`config.mk`:
```
export PLATFORM = ihp-sg13g2
export DESIGN_NAME = host_reg_master
export DESIGN_NICKNAME = d
export VERILOG_FILES = /design/src/rtl/host_reg_master.sv
export SDC_FILE = /design/constraint.sdc
export NUM_CORES = 1
export LEC_CHECK = 0
export BUFFER_PORTS_ARGS = -buffer_cell sg13g2_buf_2
export CELL_PAD_IN_SITES_DETAIL_PLACEMENT = 0
export CELL_PAD_IN_SITES_GLOBAL_PLACEMENT = 1
export CORE_MARGIN = 25
export CORE_UTILIZATION = 40
export CTS_BUF_LIST = sg13g2_buf_8
export CTS_CLUSTER_DIAMETER = 50
export DETAILED_ROUTE_END_ITERATION = 10
export PLACE_DENSITY = 0.83
export REMOVE_ABC_BUFFERS = 1
export SLEW_MARGIN = 20
export SYNTH_ARGS = -nofsm -noshare
export SYNTH_HDL_FRONTEND = slang
export SYNTH_SLANG_ARGS = --single-unit
```
`constraint.sdc`:
```
create_clock -name clk_i -period 3.7 [get_ports clk_i]
set_clock_uncertainty 0.1 [all_clocks]
set_input_delay 0.185 -clock clk_i [delete_from_list [all_inputs] [get_ports clk_i]]
set_output_delay 0.185 -clock clk_i [all_outputs]
set_load 0.1 [all_outputs]
```
`src/rtl/host_reg_master.sv`:
```
// host_reg_master
//   Host-side initiator for the register bus. Parses command frames arriving
//   on a host byte stream, performs single-word register writes and reads,
//   and returns an ack byte or the read data on the outgoing byte stream.
//
//   Frame format (all multi-byte fields LSB first):
//     write : 0x01, addr[7:0], addr[15:8], d[7:0], d[15:8], d[23:16], d[31:24]
//             response 0x01
//     read  : 0x02, addr[7:0], addr[15:8]
//             response 0x02, d[7:0], d[15:8], d[23:16], d[31:24]
//     other : response 0xEE, opcode byte discarded
//
//   Handshake rule for both byte streams: a byte moves on a rising clock edge
//   where valid and ready are both high. The sender holds data and valid
//   stable until that edge; the receiver may raise or drop ready at any time.
//
// Ports
//   clk_i, reset_i            clock, synchronous active-high reset
//   rx_data_i/valid_i/ready_o incoming host bytes
//   tx_data_o/valid_o/ready_i outgoing response bytes
//   reg_addr_o                register bus address (held between accesses)
//   reg_data_o, reg_data_oe_o write data and its bus-drive enable
//   reg_data_i                read data from the shared bus
//   reg_wr_o                  one-cycle write strobe
//   busy_o                    high whenever the FSM is not in IDLE
module host_reg_master #(
  parameter int ADDR_WIDTH   = 16,
  parameter int DATA_WIDTH   = 32,
  parameter int READ_LATENCY = 2,
  parameter int TIMEOUT      = 1024
) (
  input  logic                  clk_i,
  input  logic                  reset_i,
  input  logic [7:0]            rx_data_i,
  input  logic                  rx_valid_i,
  output logic                  rx_ready_o,
  output logic [7:0]            tx_data_o,
  output logic                  tx_valid_o,
  input  logic                  tx_ready_i,
  output logic [ADDR_WIDTH-1:0] reg_addr_o,
  output logic [DATA_WIDTH-1:0] reg_data_o,
  output logic                  reg_data_oe_o,
  input  logic [DATA_WIDTH-1:0] reg_data_i,
  output logic                  reg_wr_o,
  output logic                  busy_o
);

  localparam int ADDR_BYTES = ADDR_WIDTH / 8;
  localparam int DATA_BYTES = DATA_WIDTH / 8;
  localparam int RESP_W     = DATA_WIDTH + 8;
  localparam int CNT_W      = 4;
  localparam int TMO_W      = $clog2(TIMEOUT + 1);
  localparam int LAT_W      = $clog2(READ_LATENCY + 1);

  localparam logic [CNT_W-1:0] ADDR_LAST    = CNT_W'(ADDR_BYTES - 1);
  localparam logic [CNT_W-1:0] DATA_LAST    = CNT_W'(DATA_BYTES - 1);
  localparam logic [CNT_W-1:0] RD_RESP_LEN  = CNT_W'(DATA_BYTES + 1);
  localparam logic [CNT_W-1:0] ONE_BYTE     = CNT_W'(1);
  localparam logic [TMO_W-1:0] TMO_LAST     = TMO_W'(TIMEOUT - 1);
  localparam logic [LAT_W-1:0] LAT_LAST     = LAT_W'(READ_LATENCY - 1);

  localparam logic [7:0] OP_WRITE = 8'h01;
  localparam logic [7:0] OP_READ  = 8'h02;
  localparam logic [7:0] RESP_ERR = 8'hEE;

  typedef enum logic [2:0] {
    S_IDLE  = 3'd0,
    S_ADDR  = 3'd1,
    S_WDATA = 3'd2,
    S_WRITE = 3'd3,
    S_RWAIT = 3'd4,
    S_RESP  = 3'd5
  } state_e;

  state_e                  state_q,    state_d;
  logic                    op_read_q,  op_read_d;
  logic [CNT_W-1:0]        byte_cnt_q, byte_cnt_d;
  logic [TMO_W-1:0]        tmo_cnt_q,  tmo_cnt_d;
  logic [LAT_W-1:0]        lat_cnt_q,  lat_cnt_d;
  logic [ADDR_WIDTH-1:0]   addr_sr_q,  addr_sr_d;
  logic [DATA_WIDTH-1:0]   data_sr_q,  data_sr_d;
  logic [ADDR_WIDTH-1:0]   reg_addr_q, reg_addr_d;
  logic [DATA_WIDTH-1:0]   reg_data_q, reg_data_d;
  logic [RESP_W-1:0]       tx_sr_q,    tx_sr_d;
  logic [CNT_W-1:0]        tx_left_q,  tx_left_d;

  logic rx_accept;
  logic tx_fire;
  logic [ADDR_WIDTH-1:0] addr_next;
  logic [DATA_WIDTH-1:0] data_next;

  // Outputs are pure functions of state so they can never glitch between
  // states; rx_ready_o is additionally forced low while reset is asserted.
  assign rx_ready_o    = !reset_i &&
                         (state_q == S_IDLE || state_q == S_ADDR || state_q == S_WDATA);
  assign rx_accept     = rx_valid_i && rx_ready_o;
  assign tx_valid_o    = (state_q == S_RESP);
  assign tx_data_o     = tx_sr_q[7:0];
  assign tx_fire       = tx_valid_o && tx_ready_i;
  assign reg_wr_o      = (state_q == S_WRITE);
  assign reg_data_oe_o = (state_q == S_WRITE);
  assign reg_addr_o    = reg_addr_q;
  assign reg_data_o    = reg_data_q;
  assign busy_o        = (state_q != S_IDLE);

  // New bytes enter at the MSB end and shift right, so after N bytes the
  // first byte received sits in bits [7:0].
  assign addr_next = {rx_data_i, addr_sr_q[ADDR_WIDTH-1:8]};
  assign data_next = {rx_data_i, data_sr_q[DATA_WIDTH-1:8]};

  always_comb begin
    state_d    = state_q;
    op_read_d  = op_read_q;
    byte_cnt_d = byte_cnt_q;
    tmo_cnt_d  = tmo_cnt_q;
    lat_cnt_d  = lat_cnt_q;
    addr_sr_d  = addr_sr_q;
    data_sr_d  = data_sr_q;
    reg_addr_d = reg_addr_q;
    reg_data_d = reg_data_q;
    tx_sr_d    = tx_sr_q;
    tx_left_d  = tx_left_q;

    case (state_q)
      S_IDLE: begin
        if (rx_accept) begin
          byte_cnt_d = '0;
          tmo_cnt_d  = '0;
          if (rx_data_i == OP_WRITE) begin
            op_read_d = 1'b0;
            state_d   = S_ADDR;
          end else if (rx_data_i == OP_READ) begin
            op_read_d = 1'b1;
            state_d   = S_ADDR;
          end else begin
            tx_sr_d   = RESP_W'(RESP_ERR);
            tx_left_d = ONE_BYTE;
            state_d   = S_RESP;
          end
        end
      end

      S_ADDR: begin
        if (rx_accept) begin
          addr_sr_d = addr_next;
          tmo_cnt_d = '0;
          if (byte_cnt_q == ADDR_LAST) begin
            byte_cnt_d = '0;
            if (op_read_q) begin
              // Address goes onto the bus as RWAIT is entered.
              reg_addr_d = addr_next;
              lat_cnt_d  = '0;
              state_d    = S_RWAIT;
            end else begin
              state_d = S_WDATA;
            end
          end else begin
            byte_cnt_d = byte_cnt_q + ONE_BYTE;
          end
        end else if (tmo_cnt_q == TMO_LAST) begin
          state_d = S_IDLE;
        end else begin
          tmo_cnt_d = tmo_cnt_q + 1'b1;
        end
      end

      S_WDATA: begin
        if (rx_accept) begin
          data_sr_d = data_next;
          tmo_cnt_d = '0;
          if (byte_cnt_q == DATA_LAST) begin
            byte_cnt_d = '0;
            reg_addr_d = addr_sr_q;
            reg_data_d = data_next;
            state_d    = S_WRITE;
          end else begin
            byte_cnt_d = byte_cnt_q + ONE_BYTE;
          end
        end else if (tmo_cnt_q == TMO_LAST) begin
          state_d = S_IDLE;
        end else begin
          tmo_cnt_d = tmo_cnt_q + 1'b1;
        end
      end

      S_WRITE: begin
        tx_sr_d   = RESP_W'(OP_WRITE);
        tx_left_d = ONE_BYTE;
        state_d   = S_RESP;
      end

      S_RWAIT: begin
        // RWAIT lasts READ_LATENCY cycles; the sample edge is the one that
        // leaves it, READ_LATENCY edges after the address was driven.
        if (lat_cnt_q == LAT_LAST) begin
          tx_sr_d   = {reg_data_i, OP_READ};
          tx_left_d = RD_RESP_LEN;
          state_d   = S_RESP;
        end else begin
          lat_cnt_d = lat_cnt_q + 1'b1;
        end
      end

      S_RESP: begin
        if (tx_fire) begin
          tx_sr_d   = tx_sr_q >> 8;
          tx_left_d = tx_left_q - ONE_BYTE;
          if (tx_left_q == ONE_BYTE) begin
            state_d = S_IDLE;
          end
        end
      end

      default: begin
        state_d = S_IDLE;
      end
    endcase
  end

  always_ff @(posedge clk_i) begin
    if (reset_i) begin
      state_q    <= S_IDLE;
      op_read_q  <= 1'b0;
      byte_cnt_q <= '0;
      tmo_cnt_q  <= '0;
      lat_cnt_q  <= '0;
      addr_sr_q  <= '0;
      data_sr_q  <= '0;
      reg_addr_q <= '0;
      reg_data_q <= '0;
      tx_sr_q    <= '0;
      tx_left_q  <= '0;
    end else begin
      state_q    <= state_d;
      op_read_q  <= op_read_d;
      byte_cnt_q <= byte_cnt_d;
      tmo_cnt_q  <= tmo_cnt_d;
      lat_cnt_q  <= lat_cnt_d;
      addr_sr_q  <= addr_sr_d;
      data_sr_q  <= data_sr_d;
      reg_addr_q <= reg_addr_d;
      reg_data_q <= reg_data_d;
      tx_sr_q    <= tx_sr_d;
      tx_left_q  <= tx_left_d;
    end
  end

endmodule

```
# Word-level counts from Yosys, hierarchy flattened
# Cells that the tools add are included.
totals:
  register_bits: 161
  latch_bits: 0
  ramBits: 0
  romBits: 0
  inputBits: 44
  output_inout_bits: 61
  elab_cells: 115
  memories: 0
op_classes:
  add_sub_neg: 4
  n_mul: 0
  div_mod_pow: 0
  n_lt_le_gt_ge: 0
  n_eq_ne: 27
  n_shift: 0
  muxes: 48
  n_bitwise: 0
  n_reduce_logical: 25
ops:
  columns: ["operator", "n"]
  rows:
  - ["two-way mux 40 bit", 5]
  - ["one-hot mux 40 bit (4 select lines)", 1]
  - ["two-way mux 16 bit", 5]
  - ["two-way mux 4 bit", 10]
  - ["two-way mux 3 bit", 12]
  - ["two-way mux 11 bit", 3]
  - ["one-hot mux 16 bit (2 select lines)", 1]
  - ["one-hot mux 11 bit (2 select lines)", 1]
  - ["one-hot mux 3 bit (6 select lines)", 1]
  - ["AND reduction 6 bit", 3]
  - ["!= test 2 bit (second input constant)", 8]
  - ["one-hot mux 4 bit (4 select lines)", 1]
  - ["one-hot mux 4 bit (3 select lines)", 1]
  - ["adder 11 x 1 -> 11 bit (second input constant)", 1]
  - ["== test 11 x 10 -> 1 bit (second input constant)", 1]
  - ["AND reduction 3 bit", 3]
  - ["== test 4 x 1 -> 1 bit (second input constant)", 2]
  - ["== test 8 x 1 -> 1 bit (second input constant)", 1]
  - ["== test 8 x 2 -> 1 bit (second input constant)", 1]
  - ["two-way mux 2 bit", 4]
  - ["!= test 2 x 1 -> 1 bit (second input constant)", 4]
  - ["nonzero test 2 bit", 4]
  - ["== test 3 x 2 -> 1 bit (second input constant)", 2]
  - ["== test 3 bit (second input constant)", 2]
  - ["other kinds (20)", 27]

# Longest topological paths before layout
# Gate-level depths: netlist of the first run.
depth:
  ltp_word: 7
  ltp_mapped: 11
  depth_no_buf: 7

# Least setup slack after synthesis of the first run
# Ideal clock, no wire load.
synth_timing:
  kind: "register -> output"
  start: "register state_q[1]"
  end: "output port reg_wr_o"
  arrival_time_ps: 1551
  t_required_ps: 3415
  path_slack_ps: 1864
  stages_incl_launch_ff: 6
  n_path_buf: 3
  cell_sequence: "dfrbpq_1 buf_8 buf_4 nand2_1 nor2_1 buf_1"
synth_via:
  elab_chain_cells: 1
synth_lines:
  columns: ["element", "line", "rtl"]
  rows:
  - ["start, declared", "75", "state_e state_q, state_d;"]
  - ["start signal, assigned", "234", "state_q <= state_d;"]
  - ["== test 3 x 2 -> 1 bit", null, null]
  - ["end, declared", "44", "output logic reg_wr_o,"]
# No other way between the ends.

# Worst setup path in the final report of the first run
layout_timing:
  start: "register state_q[1]"
  end: "register tx_sr_q[2]"
layout_via:
  elab_chain_cells: 7
  elab_cells_between_ends: 19
  classes_between: "eq/ne: 10; mux: 1; reduce/logical: 8"
layout_lines:
  columns: ["element", "line", "rtl"]
  rows:
  - ["== test 3 x 1 -> 1 bit / logical NOT 3 bit (equally long branches)", "95, 124", null]
  - ["logical OR 1 bit (2 in series)", "95", "(state_q == S_IDLE || state_q == S_ADDR || state_q == S_WDATA);"]
  - ["logical AND 1 bit", "94", "assign rx_ready_o = !reset_i &&"]
  - ["logical AND 1 bit", "96", "assign rx_accept = rx_valid_i && rx_ready_o;"]
  - ["!= test 2 bit (no line)", null, null]
  - ["AND reduction 6 bit (no line)", null, null]
  - ["end signal, assigned", "243", "tx_sr_q <= tx_sr_d;"]
  - ["end, declared", "84", "logic [RESP_W-1:0] tx_sr_q, tx_sr_d;"]
# Parallel ways exist; a longest one is shown, timed or not.
# A chain may end at the register's enable or synchronous reset.

==> flow_metrics.env, run 1 <==
export IMPL_cp_top_family="buffers and inverters"
export IMPL_sw_frac_of_total_pct=23.17
export IMPL_yosysSeqAreaShare_pct=54.20
export IMPL_cts_sinks=153
export IMPL_vias=6253
export IMPL_io_pins=105
export IMPL_clk_pin_slew_ns=0.03
export IMPL_cts_htree_levels=5
export IMPL_ant_nets=0
export IMPL_place_port_buffers=104
export IMPL_gp_congestion=0.5230
export IMPL_cts_tree="built"
export IMPL_p_per_area_nw_per_um2=274.7
export IMPL_cp_max_fo=8
export IMPL_cp_cell_sequence="buf_1 -> buf_1 -> or2_1 -> nor2_2 -> inv_2 -> nor2_2 -> a221oi_1 -> buf_1 -> buf_1 -> buf_1 -> nor2_1 -> nor3_1"
export IMPL_tns_ns=0
export IMPL_rsz0062_at_grt="no"
export IMPL_diodes=0
export IMPL_ys_ff_latch=153
export IMPL_reg2regPathDepth=12
export IMPL_postCtsSetupRepairBufs=0
export IMPL_drt_iter0_drc=264
export IMPL_drt_pass1_iter_count=4
export IMPL_dp_hpwl_um=20100
export IMPL_grt_usage_pct=6.368
export IMPL_slew_viol_final=0
export IMPL_fill_cells=1986
export IMPL_p_switching_mw=1.079
export IMPL_crit_path_frequent_cell="buf_1"
export IMPL_cp_end_kind="flip-flop"
export IMPL_worstSetupPathType="flip-flop to flip-flop"
export IMPL_peakVddDrop_uv=4501
export IMPL_setup_viol=0
export IMPL_reg2reg_from="state_q[1]"
export IMPL_cts_root_buf="buf_8"
export IMPL_rows=48
export IMPL_syn_inst=834
export IMPL_final_nets=1189
export IMPL_layout_common_cells="175 x nand2_1, 153 x dfrbpq_1, 153 x tiehi"
export IMPL_maxCapViolations=0
export IMPL_required_ns=3.77
export IMPL_path_buf_inv=6
export IMPL_hold_path_class="primary input to flip-flop"
export IMPL_syn_area_per_cell_um2=16.58
export IMPL_die_area_um2=55670
export IMPL_hold_start="rx_data_i[2]"
export IMPL_wl_per_cell_um=22.94
export IMPL_rr_endpoint="tx_sr_q[2]"
export IMPL_ys_warn_count=1
export IMPL_antenna_found_initial=0
export IMPL_grt_pass1_vias=6459
export IMPL_violations="max-fanout violations"
export IMPL_fmax_mhz=477.9
export IMPL_grt_pass1_wl_um=41440
export IMPL_tightestPinTransition_ns=0.4304
export IMPL_power_leakage_nw=1113
export IMPL_pwr_share_comb_pct=16.2
export IMPL_finalCriticalPeriod_ns=2.092
export IMPL_outcome="complete, but fails checks"
export IMPL_pwr_share_clk_pct=31.9
export IMPL_synth_cell_types=34
export IMPL_clk_insertion_delay_late_ns=0.30
export IMPL_critical_path_arrival_ns=2.16
export IMPL_clock_path_buffers=3
export IMPL_slew_headroom_pct=82.83
export IMPL_area_growth_pct=22.59
export IMPL_drc=0
export IMPL_total_power_mw=4.658
export IMPL_vias_per_cell=5.437
export IMPL_p_seq_share_pct=51.9
export IMPL_final_common_cell="nand2_1"
export IMPL_drive_above_1_share_pct=14.35
export IMPL_rrSetupSlack_ns=1.61
export IMPL_initial_core_util_pct=41.14
export IMPL_dieWidth_um=236.0
export IMPL_min_path_cells=3
export IMPL_drt_wl_total_um=26380
export IMPL_slowest_delay_ns=0.22
export IMPL_instances_no_fill=1150
export IMPL_nWellTaps=0
export IMPL_grt_max_degree=17
export IMPL_fanout_violations=1
export IMPL_period_share_pct=56.55
export IMPL_grt_overflow_total=0
export IMPL_coreArea_um2=33620
export IMPL_dp_cells=1080
export IMPL_critPathSlowestCell="dfrbpq_1"
export IMPL_syn_area_um2=13830
export IMPL_startpoint_type="flip-flop"
export IMPL_fp_dieH_um=236.0
export IMPL_cts_buffers=49
export IMPL_final_hold_violation_count=0
export IMPL_internal_power_mw=3.578
export IMPL_min_to="addr_sr_q[10]"
[worst max path at each step]
stage,cells past startpoint,endpoint,from
floorplan,7,tx_sr_q[10],state_q[1]
detailed placement,9,reg_data_o[4],rx_valid_i
global route,10,tx_sr_q[2],state_q[1]
CTS,12,tx_sr_q[5],state_q[1]
global placement,9,reg_data_o[2],rx_valid_i
finish,12,tx_sr_q[2],state_q[1]
[cells by family after synthesis]
| kind of cell | share of synthesized area [%] |
|---|---|
| mux | 2.361 |
| other cells | 0.05248 |
| compound gates | 14.66 |
| xor+xnor | 0.7347 |
| buf+inv | 6.665 |
| simple gates | 21.33 |
| flops | 54.20 |
[power by group through the flow]
stage,clock network (mW),logic [mW],registers [mW]
5_1_grt,1.59,0.826,2.42
4_1_cts,1.51,0.753,2.42
2_1_floorplan,0,0.414,2.53
3_3_place_gp,0,0.740,2.43
6_report,1.49,0.754,2.42
3_5_place_dp,0,0.740,2.44
[timing repair]
item,4_1_cts,5_1_grt
resized for setup,0,0
hold endpoints to repair,18,1
hold buffers,13,1
[synthesized netlist by cell type (all sizes together)]
cell	n	area share (%)
a21o	38	3.5
a21oi	115	7.6
a221oi	3	0.31
a22oi	27	2.1
and2	19	1.2
and3	1	0.092
and4	1	0.10
buf	78	6.1
dfrbpq	153	54
inv	15	0.60
mux2	18	2.4
nand2	175	9.2
nand2b	18	1.2
nand3	9	0.59
nand3b	5	0.46
nand4	6	0.47
nor2	72	3.9
nor2b	10	0.68
nor3	30	2.1
nor4	8	0.63
o21ai	17	1.1
or2	4	0.26
or3	2	0.18
or4	2	0.21
tiehi	1	0.052
xnor2	7	0.73
[layer usage]
layer / wire (um) / global-route usage (%) / up-vias / part of all wire (%)
Metal1: - / - / 3391 / -
Metal2: 13790 / 15.21 / 2789 / 52
Metal3: 12320 / 10.70 / 71 / 47
Metal4: 270 / 0 / 2 / 1.0
Metal5: 3 / 0 / - / 0.011
[flip-flops by register name, summed over array words and instances (netlist names)]
signal	flops
tx_left_q	4
byte_cnt_q	4
state_q	3
addr_sr_q	16
tmo_cnt_q	11
op_read_q	1
data_sr_q	24
reg_data_o	32
reg_addr_o	16
lat_cnt_q	2
tx_sr_q	40
[metrics by stage]
stage	util, %	hold slack [ns]	area (um2)	setup slack [ns]
6_report	50.44	0.02345	16960	1.608
5_1_grt	50.44	0.007964	16960	1.393
4_1_cts	50.39	0.00007094	16940	1.642
3_5_place_dp	46.21	0.1722	15530	1.600
3_3_place_gp	46.21	0.1622	15530	1.668
2_1_floorplan	-	0.1377	14100	1.381
[layout make-up]
cell class,count,area [um2],share of cell area [%]
Timing Repair Buffer,186,1666,9.823
Clock inverter,7,38.10,0.2247
Tie cell,153,1110,6.549
Sequential cell,153,7495,44.21
Inverter,15,83.46,0.4922
Clock buffer,49,1156,6.816
Multi-Input combinational cell,587,5407,31.89
[tightest hold or removal path, delay by kind of cell]
kind	cells	cell delay, ns
AO/OA/AOI/OAI	1	0.05
buffers and inverters	1	0.10
AND/OR/NAND/NOR	1	0.05
(Power assumes the default switching activity.)
==> run 2: changes to the inputs <==
Clock period 3.7 ns to 2 ns, I/O delays scaled along.
==> run 2 against run 1 <==
The run still ends with max-fanout violations unresolved; final cell count rose by 3.1%; non-clock buffer count rose by 36; clock power rose by 86%.
==> flow_metrics.env, run 2 (same netlist as run 1, synthesis figures left out) <==
export IMPL_outcome="complete, but fails checks"
export IMPL_violations="max-fanout violations"
export IMPL_antenna_found_initial=0
export IMPL_drive_above_1_share_pct=14.25
export IMPL_tightestPinTransition_ns=0.4193
export IMPL_slew_headroom_pct=83.28
export IMPL_grt_overflow_total=0
export IMPL_place_port_buffers=104
export IMPL_gp_congestion=0.5204
export IMPL_rrSetupSlack_ns=0.29
export IMPL_reg2regPathDepth=8
export IMPL_regMostFlops="tx_sr_q"
export IMPL_cts_tree="built"
export IMPL_diodes=0
export IMPL_routedLengthmetal2_um=15200
export IMPL_period_share_pct=88.69
export IMPL_cts_sinks=153
export IMPL_ant_nets=0
export IMPL_design_area_um2=17470
export IMPL_metal4_wirelength_um=316
export IMPL_cp_cell_sequence="buf_1 -> inv_1 -> nor2_1 -> buf_1 -> buf_2"
export IMPL_layout_common_cells="175 x nand2_1, 153 x dfrbpq_1, 153 x tiehi"
export IMPL_hold_path_class="primary input to flip-flop"
export IMPL_final_nets=1225
export IMPL_wl_metal3_um=12180
export IMPL_die_area_um2=55670
export IMPL_total_power_mw=8.679
export IMPL_cp_endpoint="tx_valid_o"
export IMPL_grt_max_degree=17
export IMPL_clk_insertion_delay_late_ns=0.30
export IMPL_final_util_pct=51.96
export IMPL_finalCriticalPeriod_ns=1.774
export IMPL_crit_path_frequent_cell="buf_1"
export IMPL_drt_wl_total_um=27710
export IMPL_tns_ns=0
export IMPL_slew_viol_final=0
export IMPL_dp_slack_ns=0.3161
export IMPL_place_area_um2=15610
export IMPL_dp_hpwl_um=20450
export IMPL_cts_root_buf="buf_8"
export IMPL_setup_viol=0
export IMPL_vias_per_cell=5.387
export IMPL_rows=48
export IMPL_critical_path_arrival_ns=1.57
export IMPL_io_pins=105
export IMPL_reg2reg_from="state_q[0]"
export IMPL_coreArea_um2=33620
export IMPL_area_growth_pct=26.30
export IMPL_peakVddDrop_uv=7290
export IMPL_power_leakage_nw=1096
export IMPL_clk_pin_slew_ns=0.03
export IMPL_fp_dieH_um=236.0
export IMPL_holdWs_ns=0.1064
export IMPL_cp_end_kind="output port"
export IMPL_cts_buffers=49
export IMPL_final_common_cell="nand2_1"
export IMPL_critPathSlowestCell="buf_2"
export IMPL_clock_path_buffers=3
export IMPL_instances_no_fill=1186
export IMPL_rr_endpoint="tx_sr_q[34]"
export IMPL_nWellTaps=0
export IMPL_fmax_mhz=563.8
export IMPL_startpoint_type="flip-flop"
export IMPL_wl_per_cell_um=23.36
export IMPL_dieWidth_um=236.0
export IMPL_grt_pass1_wl_um=43860
export IMPL_drt_iter0_drc=308
export IMPL_cp_max_fo=7
export IMPL_worstSetupPathType="flip-flop to output port"
export IMPL_crit_start="state_q[0]"
export IMPL_dp_cells=1089
export IMPL_fin_ws_ns=0.2262
export IMPL_grt_pass1_vias=6750
export IMPL_p_per_area_nw_per_um2=496.8
export IMPL_drt_pass1_iter_count=4
export IMPL_rsz0062_at_grt="no"
export IMPL_largest_reg_flops=40
export IMPL_cts_htree_levels=5
export IMPL_drc=0
export IMPL_grt_usage_pct=6.705
export IMPL_fill_cells=1930
export IMPL_fanout_violations=1
export IMPL_post_cts_resize_count=0
export IMPL_final_hold_violation_count=0
export IMPL_vias=6389
export IMPL_initial_core_util_pct=41.14
export IMPL_slowest_delay_ns=0.27
export IMPL_required_ns=1.80
export IMPL_maxCapViolations=0
[run 2: cell count changes in the layout (fill, tap and decap cells not counted)]
cell and delta:
buf_2 +4, dlygate4sd3_1 +27, buf_1 +5
[run 2: metal layers]
metal / vias up / global-route usage [%] / share of wire (%)
Metal3: 74 / 10.68 / 44
Metal2: 2850 / 16.67 / 55
Metal1: 3463 / - / -
Metal4: 2 / 0.1026 / 1.1
Metal5: - / 0 / 0.029
[run 2: how the worst min path moves through the flow]
stage | start | to | slack (ns) | depth (start not counted)
2_1_floorplan | reset_i | addr_sr_q[0] | 0.05 | 1
3_5_place_dp | tmo_cnt_q[10] | tmo_cnt_q[10] | 0.17 | 2
3_3_place_gp | tmo_cnt_q[10] | tmo_cnt_q[10] | 0.16 | 2
4_1_cts | reset_i | addr_sr_q[2] | 0.11 | 3
6_report | reset_i | addr_sr_q[2] | 0.11 | 3
5_1_grt | reset_i | addr_sr_q[2] | 0.12 | 3
[run 2: area by class of cell]
cell class	count	area, um2	share of cell area (%)
tie	153	1110	6.356
timing repair buffer	222	2179	12.47
multi-input combinational	587	5407	30.95
inverter	15	83.46	0.4778
clock inverter	7	38.10	0.2181
clock buffer	49	1156	6.616
sequential	153	7495	42.91
[run 2: repair_timing]
action | CTS | global route
endpoints found under the hold margin | 58 | 0
hold buffers | 41 | 0
setup buffers | 0 | 0
[run 2: worst max-delay path: cells and delay by family, from the launching register on]
family	cells	cell delay, ns
AND/OR/NAND/NOR	1	0.23
flip-flops	1	0.23
buffers and inverters	4	0.81
[run 2: power breakdown]
part           internal (mW)  switching (mW)
Clock                   1.80           0.969
Combinational          0.477           0.965
Sequential              4.38          0.0859
Total                   6.66            2.02
==> run 3: changes to the inputs <==
Settings changed: RECOVER_POWER set to 100.
==> run 3 against run 2 <==
The flow still finishes with violations (max-fanout violations); via count decreased by 0.81%; sequential cell count unchanged; wire length decreased by 0.57%; worst setup slack got worse by 0.030 ns; register-to-register slack got worse by 0.08 ns.
==> flow_metrics.env, run 3 (same netlist as run 1, synthesis figures left out) <==
export IMPL_drt_pass1_iter_count=4
export IMPL_peakVddDrop_uv=7203
export IMPL_rrSetupSlack_ns=0.21
export IMPL_clock_path_buffers=3
export IMPL_antenna_found_initial=0
export IMPL_cp_max_fo=8
export IMPL_cp_top_family="simple AND/OR/NAND/NOR gates"
export IMPL_tightestPinTransition_ns=0.4652
export IMPL_grt_pass1_vias=6750
export IMPL_rsz0062_at_grt="no"
export IMPL_final_nets=1225
export IMPL_area_growth_pct=25.30
export IMPL_maxCapViolations=0
export IMPL_gp_congestion=0.5204
export IMPL_cts_sinks=153
export IMPL_grt_usage_pct=6.705
export IMPL_wl_per_cell_um=23.23
export IMPL_crit_cells=8
export IMPL_reg2regPathDepth=8
export IMPL_path_buf_inv=3
export IMPL_cts_buffers=49
export IMPL_place_port_buffers=104
export IMPL_post_cts_resize_count=0
export IMPL_rows=48
export IMPL_nWellTaps=0
export IMPL_critical_path_arrival_ns=1.87
export IMPL_io_pins=105
export IMPL_place_area_um2=15610
export IMPL_initial_core_util_pct=41.14
export IMPL_setup_viol=0
export IMPL_final_common_cell="nand2_1"
export IMPL_clk_insertion_delay_late_ns=0.30
export IMPL_power_leakage_nw=1094
export IMPL_fp_dieH_um=236.0
export IMPL_grt_overflow_total=0
export IMPL_design_area_um2=17330
export IMPL_grt_max_degree=17
export IMPL_tns_ns=0
export IMPL_crit_path_frequent_cell="buf_1"
export IMPL_drive_above_1_share_pct=8.516
export IMPL_drt_iter0_drc=294
export IMPL_largest_reg_flops=40
export IMPL_slew_headroom_pct=81.45
export IMPL_cts_root_buf="buf_8"
export IMPL_fmax_mhz=554.3
export IMPL_diodes=0
export IMPL_required_ns=2.07
export IMPL_die_area_um2=55670
export IMPL_period_share_pct=90.20
export IMPL_min_to="addr_sr_q[2]"
export IMPL_cts_tree="built"
export IMPL_clk_pin_slew_ns=0.03
export IMPL_ant_nets=0
export IMPL_vias=6337
export IMPL_cp_cell_sequence="dlygate4sd3_1 -> buf_1 -> nor2b_1 -> nand4_1 -> nor2_2 -> buf_1 -> nand2_1 -> a21oi_1"
export IMPL_rr_endpoint="tx_sr_q[35]"
export IMPL_hold_start="reset_i"
export IMPL_violations="max-fanout violations"
export IMPL_hold_path_class="primary input to flip-flop"
export IMPL_cp_end_kind="flip-flop"
export IMPL_cts_htree_levels=5
export IMPL_p_per_area_nw_per_um2=498.8
export IMPL_slew_viol_final=0
export IMPL_reg2reg_from="state_q[0]"
export IMPL_coreArea_um2=33620
export IMPL_min_path_cells=3
export IMPL_grt_pass1_wl_um=43860
export IMPL_dp_hpwl_um=20450
export IMPL_drt_wl_total_um=27550
export IMPL_regMostFlops="tx_sr_q"
export IMPL_worstSetupPathType="primary input to flip-flop"
export IMPL_outcome="complete, but fails checks"
export IMPL_drc=0
export IMPL_fill_cells=1970
export IMPL_startpoint_type="primary input"
export IMPL_vias_per_cell=5.343
export IMPL_finalCriticalPeriod_ns=1.804
export IMPL_fanout_violations=1
export IMPL_final_hold_violation_count=0
export IMPL_layout_common_cells="175 x nand2_1, 153 x dfrbpq_1, 153 x tiehi"
export IMPL_final_util_pct=51.55
export IMPL_critPathSlowestCell="dlygate4sd3_1"
export IMPL_slowest_delay_ns=0.36
export IMPL_dieWidth_um=236.0
run 3: cell count changes in the layout (fill, tap and decap cells not counted), moves of 2 or more:
cell	previous run	this run
buf_2	108	44
buf_1	73	137
a21oi_1	113	115
a21oi_2	2	0
run 3: worst min-delay path: cells and delay by family:
| family | cells | cell delay, ns |
|---|---|---|
| buffers and inverters | 2 | 0.30 |
| AO/OA/AOI/OAI | 1 | 0.06 |
run 3: layout make-up:
type                    instances  area [um2]  share of cell area (%)
inverters                      15       83.46                  0.4816
repair buffers                222        2063                   11.90
flip-flops and latches        153        7495                   43.25
tie cells                     153        1110                   6.407
clock inverters                 7       38.10                  0.2198
clock buffers                  49        1156                   6.669
multi-input cells             587        5385                   31.07
run 3: repair_timing:
item	4_1_cts	5_1_grt
hold buffers	41	0
setup buffers	0	0
hold endpoints to repair	58	0
run 3: metal layers:
layer	share of wire, %	track usage (%)	vias up	routed length [um]
Metal2	54	16.67	2786	14820
Metal5	0.011	0	-	3
Metal1	-	-	3462	-
Metal4	2.2	0.1026	2	606
Metal3	44	10.68	87	12120
run 3: worst max-delay path by stage:
stage,startpoint,end,slack (ns)
after global placement,rx_valid_i,reg_data_o[25],0.38
after floorplan,state_q[1],tx_sr_q[10],-0.32
after CTS,state_q[0],tx_valid_o,0.18
after global routing,rx_valid_i,reg_addr_o[3],0.02
after detailed placement,state_q[0],tx_sr_q[34],0.32
final,rx_valid_i,reg_data_o[1],0.20
run 3: where the power goes:
group	internal, mW	switching, mW
Combinational	0.452	0.961
Sequential	4.38	0.0852
Clock	1.80	0.964
run 3: through the flow:
step                power, mW  setup slack [ns]  cells  hold WS [ns]
floorplan               5.448           -0.3188    908       0.05272
global placement        5.878            0.3841   1089        0.1645
detailed placement      5.886            0.3161   1089        0.1719
CTS                     8.718            0.1842   1186        0.1063
global route            8.999           0.02270   1186        0.1100
finish                  8.645            0.1961   1186        0.1034
